--- src/rtl/fixed_mul_arbiter.sv ---
// Round-robin arbiter sharing one pipelined Q11.14 multiplier among NUM_REQ requesters.
// Define FIXED_MUL_SAT_EN to saturate overflowing results instead of wrapping them.
module fixed_mul_arbiter #(
  parameter int unsigned NUM_REQ     = 4,
  parameter int unsigned PIPE_STAGES = 2
) (
  input  logic                   clk,
  input  logic                   rst_n,
  input  logic [NUM_REQ-1:0]     req_valid,
  output logic [NUM_REQ-1:0]     req_ready,
  input  logic [NUM_REQ*25-1:0]  req_a,
  input  logic [NUM_REQ*25-1:0]  req_b,
  output logic [NUM_REQ-1:0]     resp_valid,
  output logic [24:0]            resp_data,
  output logic                   busy
);

  localparam int unsigned IdxW = $clog2(NUM_REQ);

  logic [IdxW-1:0]    ptr_q, ptr_d, gnt_idx;
  logic [NUM_REQ-1:0] gnt;
  logic               accept;

  // First valid requester at or after ptr, wrapping modulo NUM_REQ.
  always_comb begin
    logic [IdxW-1:0] cand;
    gnt     = '0;
    gnt_idx = '0;
    cand    = '0;
    for (int unsigned k = 0; k < NUM_REQ; k++) begin
      cand = IdxW'((32'(ptr_q) + k) % NUM_REQ);
      if (gnt == '0 && req_valid[cand]) begin
        gnt[cand] = 1'b1;
        gnt_idx   = cand;
      end
    end
  end

  assign accept    = |gnt;
  assign req_ready = rst_n ? gnt : '0;
  assign ptr_d     = (gnt_idx == IdxW'(NUM_REQ - 1)) ? '0 : gnt_idx + IdxW'(1);

  logic signed [24:0] a_sel, b_sel;
  logic signed [49:0] a_ext, b_ext, prod_c;

  assign a_sel  = req_a[32'(gnt_idx)*25 +: 25];
  assign b_sel  = req_b[32'(gnt_idx)*25 +: 25];
  assign a_ext  = 50'(a_sel);
  assign b_ext  = 50'(b_sel);
  assign prod_c = a_ext * b_ext;

  logic                last_vld;
  logic [NUM_REQ-1:0]  last_id;
  logic signed [49:0]  last_prod;
  logic                mid_busy;

  if (PIPE_STAGES == 1) begin : g_single
    assign last_vld  = accept;
    assign last_id   = gnt;
    assign last_prod = prod_c;
    assign mid_busy  = 1'b0;
  end else begin : g_multi
    localparam int unsigned Mid = PIPE_STAGES - 1;

    logic [Mid-1:0]     vld_q;
    logic [NUM_REQ-1:0] id_q   [Mid];
    logic signed [49:0] prod_q [Mid];

    always_ff @(posedge clk or negedge rst_n) begin
      if (!rst_n) begin
        vld_q <= '0;
        for (int unsigned s = 0; s < Mid; s++) begin
          id_q[s]   <= '0;
          prod_q[s] <= '0;
        end
      end else begin
        vld_q[0]  <= accept;
        id_q[0]   <= gnt;
        prod_q[0] <= prod_c;
        for (int unsigned s = 1; s < Mid; s++) begin
          vld_q[s]  <= vld_q[s-1];
          id_q[s]   <= id_q[s-1];
          prod_q[s] <= prod_q[s-1];
        end
      end
    end

    assign last_vld  = vld_q[Mid-1];
    assign last_id   = id_q[Mid-1];
    assign last_prod = prod_q[Mid-1];
    assign mid_busy  = |vld_q;
  end

  // Round half up: add half an LSB of the Q11.14 result, then floor.
  logic signed [49:0] rnd;
  logic [24:0]        res;

  assign rnd = (last_prod + 50'sd8192) >>> 14;

`ifdef FIXED_MUL_SAT_EN
  always_comb begin
    if (rnd > 50'sd16777215) begin
      res = 25'h0FFFFFF;
    end else if (rnd < -50'sd16777216) begin
      res = 25'h1000000;
    end else begin
      res = rnd[24:0];
    end
  end
`else
  logic unused_rnd;
  assign res        = rnd[24:0];
  assign unused_rnd = ^rnd[49:25];
`endif

  logic [NUM_REQ-1:0] resp_valid_q;
  logic [24:0]        resp_data_q;

  always_ff @(posedge clk or negedge rst_n) begin
    if (!rst_n) begin
      ptr_q        <= '0;
      resp_valid_q <= '0;
      resp_data_q  <= '0;
    end else begin
      if (accept) begin
        ptr_q <= ptr_d;
      end
      resp_valid_q <= last_vld ? last_id : '0;
      if (last_vld) begin
        resp_data_q <= res;
      end
    end
  end

  assign resp_valid = resp_valid_q;
  assign resp_data  = resp_data_q;
  assign busy       = mid_busy | (|resp_valid_q);

endmodule

--- config.mk ---
export PLATFORM = asap7
export DESIGN_NAME = fixed_mul_arbiter
export DESIGN_NICKNAME = d
export VERILOG_FILES = /design/src/rtl/fixed_mul_arbiter.sv
export SDC_FILE = /design/constraint.sdc
export NUM_CORES = 2
export LEC_CHECK = 0
export CAP_MARGIN = 40
export CORE_MARGIN = 1
export CORE_UTILIZATION = 60
export CORNER = TC
export DETAILED_ROUTE_END_ITERATION = 16
export DONT_BUFFER_PORTS = 1
export GPL_TIMING_DRIVEN = 1
export PLACE_DENSITY = 0.86
export SLEW_MARGIN = 20
export SYNTH_ARGS = -nofsm -noshare
export SYNTH_HDL_FRONTEND = slang
export SYNTH_SLANG_ARGS = --single-unit
--- constraint.sdc ---
# times in ps, capacitances in fF
create_clock -name clk -period 1810 [get_ports clk]
set_clock_uncertainty 15 [all_clocks]
set_input_delay 181 -clock clk [delete_from_list [all_inputs] [get_ports clk]]
set_output_delay 181 -clock clk [all_outputs]
set_load 1 [all_outputs]
--- asap7_excerpts/config.mk ---
# From asap7/config.mk (excerpt)
# A value set with ?= is a default, which the design's own settings replace.
export DONT_USE_CELLS          = *x1p*_ASAP7* *xp*_ASAP7*
export DONT_USE_CELLS          += SDF* ICG*
export PLACE_DENSITY ?= 0.60
export MIN_ROUTING_LAYER       ?= M2
export MIN_CLK_ROUTING_LAYER   ?= M4
export MAX_ROUTING_LAYER       ?= M7
--- asap7_excerpts/tech.lef ---
# From asap7/lef/asap7_tech_1x_201209.lef (excerpt)
LAYER M2
  TYPE ROUTING ;
  DIRECTION HORIZONTAL ;
  WIDTH 0.018 ;
  PITCH 0.045 0.036 ;
END M2
LAYER M3
  TYPE ROUTING ;
  DIRECTION VERTICAL ;
  PITCH 0.036 ;
  WIDTH 0.018 ;
END M3
LAYER M4
  TYPE ROUTING ;
  DIRECTION HORIZONTAL ;
  PITCH 0.048 ;
  WIDTH 0.024 ;
END M4
LAYER M5
  TYPE ROUTING ;
  DIRECTION VERTICAL ;
  PITCH 0.048 ;
  WIDTH 0.024 ;
END M5
LAYER M6
  TYPE ROUTING ;
  DIRECTION HORIZONTAL ;
  PITCH 0.064 ;
  WIDTH 0.032 ;
END M6
LAYER M7
  TYPE ROUTING ;
  DIRECTION VERTICAL ;
  PITCH 0.064 ;
  WIDTH 0.032 ;
  TYPE ROUTING ;
  DIRECTION VERTICAL ;
END M7
# From asap7/lef/asap7sc7p5t_28_R_1x_220121a.lef (excerpt)
SITE asap7sc7p5t
  CLASS CORE ;
  SIZE 0.054 BY 0.270 ;
END asap7sc7p5t
--- asap7_excerpts/setRC.tcl ---
# From asap7/setRC.tcl (excerpt)
# Resistance in kohm and capacitance in fF, per um of wire. Final timing uses extracted values instead.
set_layer_rc -layer M2 -resistance 4.62311E-02 -capacitance 1.84542E-01
set_layer_rc -layer M3 -resistance 3.63251E-02 -capacitance 1.53955E-01
set_layer_rc -layer M4 -resistance 2.03083E-02 -capacitance 1.89434E-01
set_layer_rc -layer M5 -resistance 1.93005E-02 -capacitance 1.71593E-01
set_layer_rc -layer M6 -resistance 1.18619E-02 -capacitance 1.76146E-01
set_layer_rc -layer M7 -resistance 1.25311E-02 -capacitance 1.47030E-01
set_wire_rc -signal -resistance 3.23151E-02 -capacitance 1.73323E-01
set_wire_rc -clock -resistance 5.13971E-02 -capacitance 1.44549E-01
--- asap7_excerpts/cells.lib ---
/* An excerpt, not the whole library; the values are those that the flow read. It holds, for a
   selection of cell families, the type with the most total area after synthesis. Some cells of the
   worst setup path after synthesis are included. Some of that path's arcs have their delay table,
   in full. The other tables are samples, cut to their first index points. All files have the units
   and conditions of the first. Other cells, attributes and tables are omitted. */
/* asap7/lib/NLDM/asap7sc7p5t_INVBUF_RVT_TT_nldm_220122.lib.gz */
library (asap7sc7p5t_INVBUF_RVT_TT_nldm_211120) {
  delay_model : table_lookup;
  capacitive_load_unit (1,ff);
  leakage_power_unit : "1pW";
  time_unit : "1ps";
  voltage_unit : "1V";
  nom_temperature : 25;
  nom_voltage : 0.7;
  operating_conditions (PVT_0P7V_25C) {
    process : 1;
    temperature : 25;
    voltage : 0.7;
  }
  lu_table_template (delay_template_7x7_x1) {
    variable_1 : input_net_transition;
    variable_2 : total_output_net_capacitance;
  }
  cell (BUFx6f_ASAP7_75t_R) {
    area : 0.1458;
    pin (Y) {
      direction : output;
      function : "A";
      timing () {
        related_pin : "A";
        timing_sense : positive_unate;
        timing_type : combinational;
        cell_rise (delay_template_7x7_x1) {
          index_1 ("5, 10, 20, 40, 80, 160, 320");
          index_2 ("2.88, 5.76, 11.52, 23.04, 46.08, 92.16, 184.32");
          values ( \
            "14.6889, 17.1104, 21.3629, 29.3102, 44.8283, 75.684, 137.297", \
            "16.4199, 18.8364, 23.095, 31.0416, 46.5694, 77.4367, 139.047", \
            "19.7255, 22.1322, 26.3731, 34.3126, 49.7557, 80.5637, 142.182", \
            "24.7103, 27.1907, 31.4782, 39.4574, 54.9336, 85.8037, 147.427", \
            "31.5073, 34.1041, 38.4662, 46.4557, 61.9693, 92.7839, 154.335", \
            "40.4254, 43.3018, 47.886, 55.9021, 71.342, 102.21, 164.215", \
            "51.7087, 55.0676, 60.1395, 68.4044, 83.7605, 114.497, 176.085" \
          );
        }
      }
    }
    pin (A) {
      direction : input;
      capacitance : 1.20287;
    }
  }
  cell (INVx1_ASAP7_75t_R) {
    area : 0.04374;
    leakage_power () {
      value : 51.1588;
    }
    pin (Y) {
      direction : output;
      function : "!A";
    }
    pin (A) {
      direction : input;
      capacitance : 0.619928;
    }
  }
}
/* asap7/lib/NLDM/asap7sc7p5t_SEQ_RVT_TT_nldm_220123.lib */
library (asap7sc7p5t_SEQ_RVT_TT_nldm_220123) {
  cell (DFFASRHQNx1_ASAP7_75t_R) {
    area : 0.37908;
    leakage_power () {
      value : 288.555;
    }
    pin (QN) {
      direction : output;
      function : "IQN";
    }
    pin (CLK) {
      direction : input;
      capacitance : 0.462899;
    }
    pin (D) {
      direction : input;
      capacitance : 0.561679;
    }
    pin (RESETN) {
      direction : input;
      capacitance : 0.73979;
    }
    pin (SETN) {
      direction : input;
      capacitance : 1.07945;
    }
    ff (IQN,IQNN) {
      clear : "!SETN";
      clocked_on : "CLK";
      next_state : "!D";
      preset : "!RESETN";
    }
  }
}
/* asap7/lib/NLDM/asap7sc7p5t_SIMPLE_RVT_TT_nldm_211120.lib.gz */
library (asap7sc7p5t_SIMPLE_RVT_TT_nldm_211120) {
  lu_table_template (delay_template_7x7_x1) {
    variable_1 : input_net_transition;
    variable_2 : total_output_net_capacitance;
  }
  power_lut_template (power_template_7x7_x1) {
    variable_1 : input_transition_time;
    variable_2 : total_output_net_capacitance;
  }
  cell (AND2x2_ASAP7_75t_R) {
    area : 0.08748;
    leakage_power () {
      value : 149.786;
    }
    pin (Y) {
      direction : output;
      function : "(A * B)";
      internal_power () {
        related_pin : "B";
        rise_power (power_template_7x7_x1) {
          index_1 ("5, 10, 20");
          index_2 ("1.44, 2.88");
          values ( \
            "0.175097, 0.183024", \
            "0.171715, 0.179555", \
            "0.165623, 0.170173" \
          );
        }
      }
    }
    pin (A) {
      direction : input;
      capacitance : 0.483326;
    }
    pin (B) {
      direction : input;
      capacitance : 0.526322;
    }
  }
  cell (FAx1_ASAP7_75t_R) {
    area : 0.20412;
    leakage_power () {
      value : 212.189;
    }
    pin (CON) {
      direction : output;
      function : "(!A * !B) + (!A * !CI) + (!B * !CI)";
      internal_power () {
        related_pin : "CI";
        when : "(!A * B)";
        rise_power (power_template_7x7_x1) {
          index_1 ("5, 10, 20");
          index_2 ("0.72, 1.44, 2.88");
          values ( \
            "0.210659, 0.211477, 0.212252", \
            "0.209169, 0.209889, 0.210842", \
            "0.204622, 0.206806, 0.208157" \
          );
        }
      }
    }
    pin (SN) {
      direction : output;
      function : "(A * B * !CI) + (A * !B * CI) + (!A * B * CI) + (!A * !B * !CI)";
    }
    pin (A) {
      direction : input;
      capacitance : 1.82696;
    }
    pin (B) {
      direction : input;
      capacitance : 1.99671;
    }
    pin (CI) {
      direction : input;
      capacitance : 1.49446;
    }
  }
  cell (NAND2x1_ASAP7_75t_R) {
    area : 0.08748;
    pin (Y) {
      direction : output;
      function : "(!A) + (!B)";
      timing () {
        related_pin : "A";
        timing_sense : negative_unate;
        timing_type : combinational;
        cell_fall (delay_template_7x7_x1) {
          index_1 ("5, 10, 20, 40, 80, 160, 320");
          index_2 ("0.72, 1.44, 2.88, 5.76, 11.52, 23.04, 46.08");
          values ( \
            "7.47976, 9.5856, 13.7298, 21.9732, 38.4309, 71.3278, 137.124", \
            "8.81233, 10.9406, 15.108, 23.3538, 39.8414, 72.7334, 138.525", \
            "10.6367, 13.1409, 17.5877, 25.8649, 42.3261, 75.2554, 141.041", \
            "13.2224, 16.3091, 21.5071, 30.6774, 47.2905, 80.2345, 145.816", \
            "16.2852, 20.5129, 27.1652, 38.1793, 56.6533, 89.7456, 155.222", \
            "19.0939, 25.0875, 34.4201, 48.9438, 71.4605, 108.493, 174.931", \
            "19.7212, 28.5903, 42.0332, 62.3251, 92.2146, 137.981, 212.166" \
          );
        }
      }
    }
    pin (A) {
      direction : input;
      capacitance : 0.990183;
    }
    pin (B) {
      direction : input;
      capacitance : 0.990331;
    }
  }
  cell (OR2x2_ASAP7_75t_R) {
    area : 0.08748;
    pin (Y) {
      direction : output;
      function : "(A) + (B)";
      timing () {
        related_pin : "B";
        timing_sense : positive_unate;
        timing_type : combinational;
        cell_fall (delay_template_7x7_x1) {
          index_1 ("5, 10, 20, 40, 80, 160, 320");
          index_2 ("1.44, 2.88, 5.76, 11.52, 23.04, 46.08, 92.16");
          values ( \
            "22.7402, 26.1801, 31.8515, 41.8772, 60.9155, 98.477, 173.418", \
            "24.0987, 27.5225, 33.2169, 43.2571, 62.3079, 99.8879, 174.817", \
            "27.3217, 30.7461, 36.4453, 46.491, 65.5452, 103.114, 178.033", \
            "33.2661, 36.7419, 42.4701, 52.54, 71.5134, 109.112, 184.046", \
            "41.655, 45.286, 51.1951, 61.4608, 80.6826, 118.15, 193.069", \
            "53.1033, 57.0376, 63.2255, 73.6393, 92.5639, 130.781, 205.428", \
            "68.0405, 72.4828, 79.3239, 90.0236, 109.318, 146.76, 221.716" \
          );
        }
      }
    }
    pin (A) {
      direction : input;
      capacitance : 0.506717;
    }
    pin (B) {
      direction : input;
      capacitance : 0.520764;
    }
  }
  cell (XNOR2x2_ASAP7_75t_R) {
    area : 0.16038;
    leakage_power () {
      value : 236.537;
    }
    pin (Y) {
      direction : output;
      function : "(A * B) + (!A * !B)";
    }
    pin (A) {
      direction : input;
      capacitance : 0.972655;
    }
    pin (B) {
      direction : input;
      capacitance : 0.940348;
    }
  }
}
# Word level (Yosys, flattened, before mapping)
# Cells that the tools add are included.
dict set report word_totals {
  register_bits 75
  inputBits 206
  output_inout_bits 34
}
dict set report op_classes {
  addsub 5
  n_mul 2
  n_lt_le_gt_ge 8
  eq_ne 1
  n_shift 2
  mux 27
  bitwise 4
  n_reduce_logical 12
}
# op n
set ops {}
lappend ops {{indexed part select 100 x 8 -> 25 bit} 2}
lappend ops {{adder 39 x 15 -> 39 bit (second input constant)} 1}
lappend ops {{multiplier 25 x 25 -> 39 bit} 1}
lappend ops {{two-way mux 4 bit} 6}
lappend ops {{zero test 4 bit} 3}
lappend ops {{< comparator 2 x 3 -> 1 bit (second input constant)} 4}
lappend ops {{bitwise OR 4 bit} 3}
lappend ops {{two-way mux 2 bit} 5}
lappend ops {{binary-select mux 1 bit (select 2 bit)} 4}
lappend ops {{demux 1 bit (select 2 bit)} 4}
lappend ops {{greater-or-equal comparator 2 x 1 -> 1 bit (second input constant)} 4}
lappend ops {{two-way mux 1 bit} 8}
lappend ops {{OR reduction 4 bit} 2}
lappend ops {{logical AND 1 bit} 7}
lappend ops {{multiplier 2 x 5 -> 7 bit (second input constant)} 1}
lappend ops {{adder 2 x 1 -> 2 bit (second input constant)} 2}
lappend ops {{adder 2 bit (second input constant)} 2}
lappend ops {{== test 2 bit (second input constant)} 1}
lappend ops {{bitwise OR 1 bit} 1}

# Logic depth before layout (Yosys ltp)
dict set report depth {
  depth_word 17
  mapped_depth 40
  ltp_nobuf 32
}

# Worst setup path before layout
# OpenSTA, ideal clock, no wires.
dict set report synth_timing {
  kind {input to register}
  startpoint {in req_valid[1]}
  endpoint {reg g_multi.prod_q[31] in the netlist's numbering}
  t_arrival_ps 1378.9
  setup_slack_ps 397.2
  cell_stages 38
  n_path_buf 10
  cell_sequence {BUFx6f > INVx3 > OA211x2 > OA21x2 > BUFx4f > BUFx4f > BUFx2 > BUFx2 > BUFx2 > BUFx2 > BUFx2 > AO21x1 > OA21x2 > BUFx2 > BUFx2 > NAND2x1 > FAx1 > FAx1 > (+2 left out) > OA21x2 > NOR2x1 > FAx1 > INVx1 > FAx1 > INVx1 > FAx1 > XNOR2x2 > NAND2x1 > OR2x2 > OAI22x1 > AO31x2 > NAND2x1 > AO32x1 > OA21x2 > OA21x2 > OA21x2 > XNOR2x2}
}
dict set report synth_via {
  elab_chain_cells 15
}
# item line_no
set synth_lines {}
lappend synth_lines {{start, declared} 9} ;# input logic [NUM_REQ-1:0] req_valid,
lappend synth_lines {{binary-select mux 1 bit (select 2 bit)} 32} ;# if (gnt == '0 && req_valid[cand]) begin
lappend synth_lines {{two-way mux 1 bit (not written as such)} 32}
lappend synth_lines {{two-way mux 4 bit} 32}
lappend synth_lines {{zero test 4 bit} 32}
lappend synth_lines {{logical AND 1 bit} 32}
lappend synth_lines {{two-way mux 4 bit} 32}
lappend synth_lines {{zero test 4 bit} 32}
lappend synth_lines {{logical AND 1 bit} 32}
lappend synth_lines {{two-way mux 4 bit} 32}
lappend synth_lines {{zero test 4 bit} 32}
lappend synth_lines {{logical AND 1 bit} 32}
lappend synth_lines {{two-way mux 2 bit (*)} 32}
lappend synth_lines {{multiplier 2 x 5 -> 7 bit (*)} {46, 47}}
lappend synth_lines {{indexed part select 100 x 8 -> 25 bit (on tied branches)} {46, 47}}
lappend synth_lines {{multiplier 25 x 25 -> 39 bit (*)} 50} ;# assign prod_c = a_ext * b_ext;
lappend synth_lines {{via prod_c[31]} 44} ;# logic signed [49:0] a_ext, b_ext, prod_c;
lappend synth_lines {{end signal, assigned by index} 83} ;# prod_q[s] <= prod_q[s-1];
lappend synth_lines {{end, declared} 67} ;# logic signed [49:0] prod_q [Mid];
# The timed path passes the listed nets; every way through them passes the cells marked *. The select of a mux whose other input is x is not followed.
# A chain may end at the register's enable or synchronous reset.

# Final worst setup path
dict set report layout_timing {
  startpoint {in req_valid[1]}
  endpoint {reg g_multi.prod_q[38] in the netlist's numbering}
}
# The elaborated chain is that of the path after synthesis.

# The excerpt's cells in the synthesized netlist
# cell n area_um2
set synth_cell_usage {}
lappend synth_cell_usage {FAx1 492 100.427}
lappend synth_cell_usage {AND2x2 531 46.452}
lappend synth_cell_usage {INVx1 809 35.386}
lappend synth_cell_usage {DFFASRHQNx1 62 23.503}
lappend synth_cell_usage {XNOR2x2 129 20.689}
lappend synth_cell_usage {NAND2x1 234 20.470}
lappend synth_cell_usage {OR2x2 35 3.062}
lappend synth_cell_usage {BUFx6f 4 0.583}
lappend synth_cell_usage {{types not in the excerpt (37)} 815 84.710}
lappend synth_cell_usage {total 3111 335.282}

# Cell delays on the worst setup path before layout
# OpenSTA, ideal clock, no wires.
dict set report synth_path_start {
  kind {input to register}
  port_arrival_ps 181.0
}
# cell pins edge_in_out in_slew_ps output_load_fF cell_delay_ps
set synth_arcs {}
lappend synth_arcs {BUFx6f {A to Y} {rise to rise} 0.0 6.42 15.9}
lappend synth_arcs {INVx3 {A to Y} {rise to fall} 13.7 1.48 7.2}
lappend synth_arcs {OA211x2 {C to Y} {fall to fall} 7.1 2.63 41.1}
lappend synth_arcs {OA21x2 {A1 to Y} {fall to fall} 19.7 1.00 26.5}
lappend synth_arcs {BUFx4f {A to Y} {fall to fall} 10.0 5.55 22.1}
lappend synth_arcs {BUFx4f {A to Y} {fall to fall} 13.9 8.35 26.1}
lappend synth_arcs {BUFx2 {A to Y} {fall to fall} 18.6 5.42 30.9}
lappend synth_arcs {BUFx2 {A to Y} {fall to fall} 22.6 5.48 32.4}
lappend synth_arcs {BUFx2 {A to Y} {fall to fall} 22.9 5.46 32.5}
lappend synth_arcs {BUFx2 {A to Y} {fall to fall} 22.9 5.44 32.4}
lappend synth_arcs {BUFx2 {A to Y} {fall to fall} 22.8 5.46 32.4}
lappend synth_arcs {AO21x1 {A2 to Y} {fall to fall} 22.8 0.58 23.5}
lappend synth_arcs {{(+14 left out)} - - - - -}
lappend synth_arcs {FAx1 {B to SN} {rise to fall} 23.5 2.55 76.9}
lappend synth_arcs {XNOR2x2 {B to Y} {fall to rise} 57.6 1.61 41.1}
lappend synth_arcs {NAND2x1 {A to Y} {rise to fall} 15.2 1.52 12.3}
lappend synth_arcs {OR2x2 {B to Y} {fall to fall} 14.7 1.21 25.0}
lappend synth_arcs {OAI22x1 {A2 to Y} {fall to rise} 10.5 0.91 12.6}
lappend synth_arcs {AO31x2 {B to Y} {rise to rise} 20.8 3.12 32.8}
lappend synth_arcs {NAND2x1 {A to Y} {rise to fall} 20.4 1.09 12.0}
lappend synth_arcs {AO32x1 {A1 to Y} {fall to fall} 13.1 2.67 36.9}
lappend synth_arcs {OA21x2 {A1 to Y} {fall to fall} 24.5 1.39 28.5}
lappend synth_arcs {OA21x2 {A1 to Y} {fall to fall} 11.3 1.39 25.3}
lappend synth_arcs {OA21x2 {A1 to Y} {fall to fall} 11.2 0.84 24.0}
lappend synth_arcs {XNOR2x2 {B to Y} {fall to rise} 9.3 0.56 27.5}
dict set report synth_path_end {
  t_arrival_ps 1378.9
  t_required_ps 1776.2
  setup_slack_ps 397.2
}

==> impl_metrics.env <==
export IMPL_antenna_left=0
export IMPL_placement_rows=87
export IMPL_ff2ff_setup_slack_ps=433
export IMPL_ys_warn_count=1
export IMPL_cts_setup_buffers=0
export IMPL_io_buffers=0
export IMPL_grt_usage_pct=13.7
export IMPL_path_delay_family="adder cells"
export IMPL_maxSlewHeadroom_pct=31.3
export IMPL_syn_area_um2=335
export IMPL_synth_main_ff_cell="DFFASRHQNx1"
export IMPL_diodes=0
export IMPL_critPathLaunchType="input port"
export IMPL_cts_made_buffers=9
export IMPL_cp_common_cell="XNOR2x2"
export IMPL_dp_hpwl_mm=5.89
export IMPL_overflow=0
export IMPL_final_layout_size_suffix_gt1_share_pct=31.9
export IMPL_cp_slowest_cell="OAI21x1"
export IMPL_fp_dieH_um=25.6
export IMPL_final_setup_viol_count=0
export IMPL_drc_errors=0
export IMPL_grt_max_degree=67
export IMPL_synth_area_top_cells="FAx1 30%, AND2x2 14%, INVx1 11%"
export IMPL_wl_mm=7.15
export IMPL_gp_congestion=0.639
export IMPL_synth_cell_types=45
export IMPL_synth_async_sr_flop_share_pct=100
export IMPL_dp_cells=3192
export IMPL_drv_slew=0
export IMPL_syn2layout_area_growth_pct=-0.361
export IMPL_synth_largest_area_cell="FAx1"
export IMPL_finalNetCount=3727
export IMPL_ctsHoldBuffers=0
export IMPL_cts_tree="built"
export IMPL_fillers=2675
export IMPL_cp_data_required_time_ps=1834
export IMPL_cp_num_buf_inv=5
export IMPL_cp_slowest_stage_delay_ps=99
export IMPL_synth_most_common_cell="INVx1"
export IMPL_finalHoldViolations=0
export IMPL_worst_slack_ps=408
export IMPL_grt_pass1_vias=22600
export IMPL_clkTransAtPathRegs_ps=17
export IMPL_root_buffer="BUFx8"
export IMPL_wl_per_cell_um=2.23
export IMPL_post_cts_resized=0
export IMPL_synth_top_area_share_pct=30.0
export IMPL_initial_utilization_pct=60.5
export IMPL_placed_area_um2=331
export IMPL_fp_dieW_um=25.6
export IMPL_ys_ff_latch=62
export IMPL_rsz0062_at_grt="false"
export IMPL_ys_seq_area_share_pct=7.01
export IMPL_vias=23200
export IMPL_cap_violations=0
export IMPL_path_class="input port to flip-flop"
export IMPL_h_tree_depth=3
export IMPL_fmax_mhz=713
export IMPL_tightestPinTransition_ps=220
export IMPL_syn_area_per_cell_um2=0.108
export IMPL_vias_per_cell=7.22
export IMPL_clkSinkCount=62
export IMPL_clockBufferDepth=2
export IMPL_syn_instance_count=3111
export IMPL_cp_end_kind="flip-flop"
export IMPL_fin_cells=3208
export IMPL_core_area_um2=554
export IMPL_grt_pass1_wl_mm=11.4
export IMPL_fin_area_um2=334
export IMPL_arrival_ps=1427
export IMPL_period_share_pct=77.5
export IMPL_fin_tns_setup_ps=0
export IMPL_min_path_type="flip-flop to flip-flop"
export IMPL_synthTopCellsByCount="809 x INVx1, 531 x AND2x2, 492 x FAx1"
export IMPL_place_ws_ps=348
export IMPL_cp_max_fo=42
export IMPL_initialDrtViolationCount=536
export IMPL_die_area_um2=657
export IMPL_clock_latency_ps=59
export IMPL_io_pins=240
export IMPL_fin_crit_ps=1402
export IMPL_status="completed"
export IMPL_firstDrtPassIters=5
==> worst register-to-register path, delay by kind of cell, from the launching register on <==
family | cells | stage delay [ps]
buffers and inverters | 4 | 189
XOR/XNOR | 11 | 351
AO/OA/AOI/OAI | 3 | 123
adder cells (fa/ha/maj) | 7 | 428
AND/OR/NAND/NOR | 4 | 171
flip-flops | 1 | 82
==> cell families (layout without fill, tap and decap cells) <==
logic type               Yosys count  count (layout)  share of synthesized area [%]
other                              1              62                         0.0130
AO/OA/AOI/OAI                    299             299                           9.75
AND/OR/NAND/NOR                 1020            1020                           26.9
buffers and inverters            977             839                           14.4
XOR/XNOR                         206             206                           9.86
adder cells (fa/ha/maj)          546             546                           32.1
flip-flops                        62              62                           7.01
==> state kept, by name, indices dropped and copies added (netlist names) <==
| name | count |
|---|---|
| g_multi.vld_q | 1 |
| resp_valid | 4 |
| g_multi.prod_q | 26 |
| g_multi.id_q | 4 |
| ptr_q | 2 |
| resp_data | 25 |
==> layout make-up <==
| class | instances | area [um^2] | area share (%) |
|---|---|---|---|
| Clock buffer | 11 | 1.98 | 0.594 |
| Clock inverter | 5 | 0.671 | 0.201 |
| Inverter | 810 | 35.5 | 10.6 |
| Multi-Input combinational cell | 2071 | 264 | 78.9 |
| Sequential cell | 62 | 23.5 | 7.04 |
| Tap cell | 174 | 5.07 | 1.52 |
| Tie cell | 62 | 2.71 | 0.812 |
| Timing Repair Buffer | 13 | 1.14 | 0.340 |
==> metrics by stage <==
step | util, % | hold WS, ps
2_1_floorplan | - | 34.4
3_3_place_gp | 59.8 | 34.5
3_5_place_dp | 59.8 | 35.1
4_1_cts | 60.3 | 34.3
5_1_grt | 60.3 | 35.1
6_report | 60.3 | 33.3
==> final timing paths <==
check | endpoint | cells after the start | from
hold / removal | resp_valid[2]$_DFF_PN0_ | 1 | g_multi.id_q[2]$_DFF_PN0_
setup / recovery | g_multi.prod_q[38]$_DFF_PN0_ | 29 | req_valid[1]
min in group asynchronous | g_multi.id_q[1]$_DFF_PN0_ | 0 | rst_n
max in group asynchronous | resp_data[20]$_DFFE_PN0P_ | 0 | rst_n
hold reg to reg | resp_valid[2]$_DFF_PN0_ | 1 | g_multi.id_q[2]$_DFF_PN0_
setup reg to reg | g_multi.prod_q[38]$_DFF_PN0_ | 29 | ptr_q[0]$_DFFE_PN0P_
==> layout by cell type (no fill, tap or decap), types with 8 or more instances in the layout <==
cell,count
OR2x2,35
NAND2x1,234
FAx1,492
AND2x2,531
XOR2x2,76
NOR2x1,63
AOI21x1,28
XNOR2x2,129
TIEHIx1,62
AOI22x1,10
BUFx8,9
AND4x1,8
AO22x1,8
OR4x1,9
OR3x1,64
OA211x2,18
DFFASRHQNx1,62
OAI21x1,27
MAJx2,54
INVx1,809
AND3x1,60
OA21x2,77
AO21x1,99
BUFx3,13
==> metal layers <==
layer  vias to the layer above  global-route usage, %  wire (um)
M1                        7779                      -          -
M2                       12800                   30.1       1900
M3                        2285                   27.7       3510
M4                         254                   6.16       1470
M5                          12                   2.97        253
M6                           2                      0          8
M7                           -                      0          1
Power is left out: the tool's default activity adds up to more than one toggle a clock period on the data nets, which glitch-free logic cannot reach.
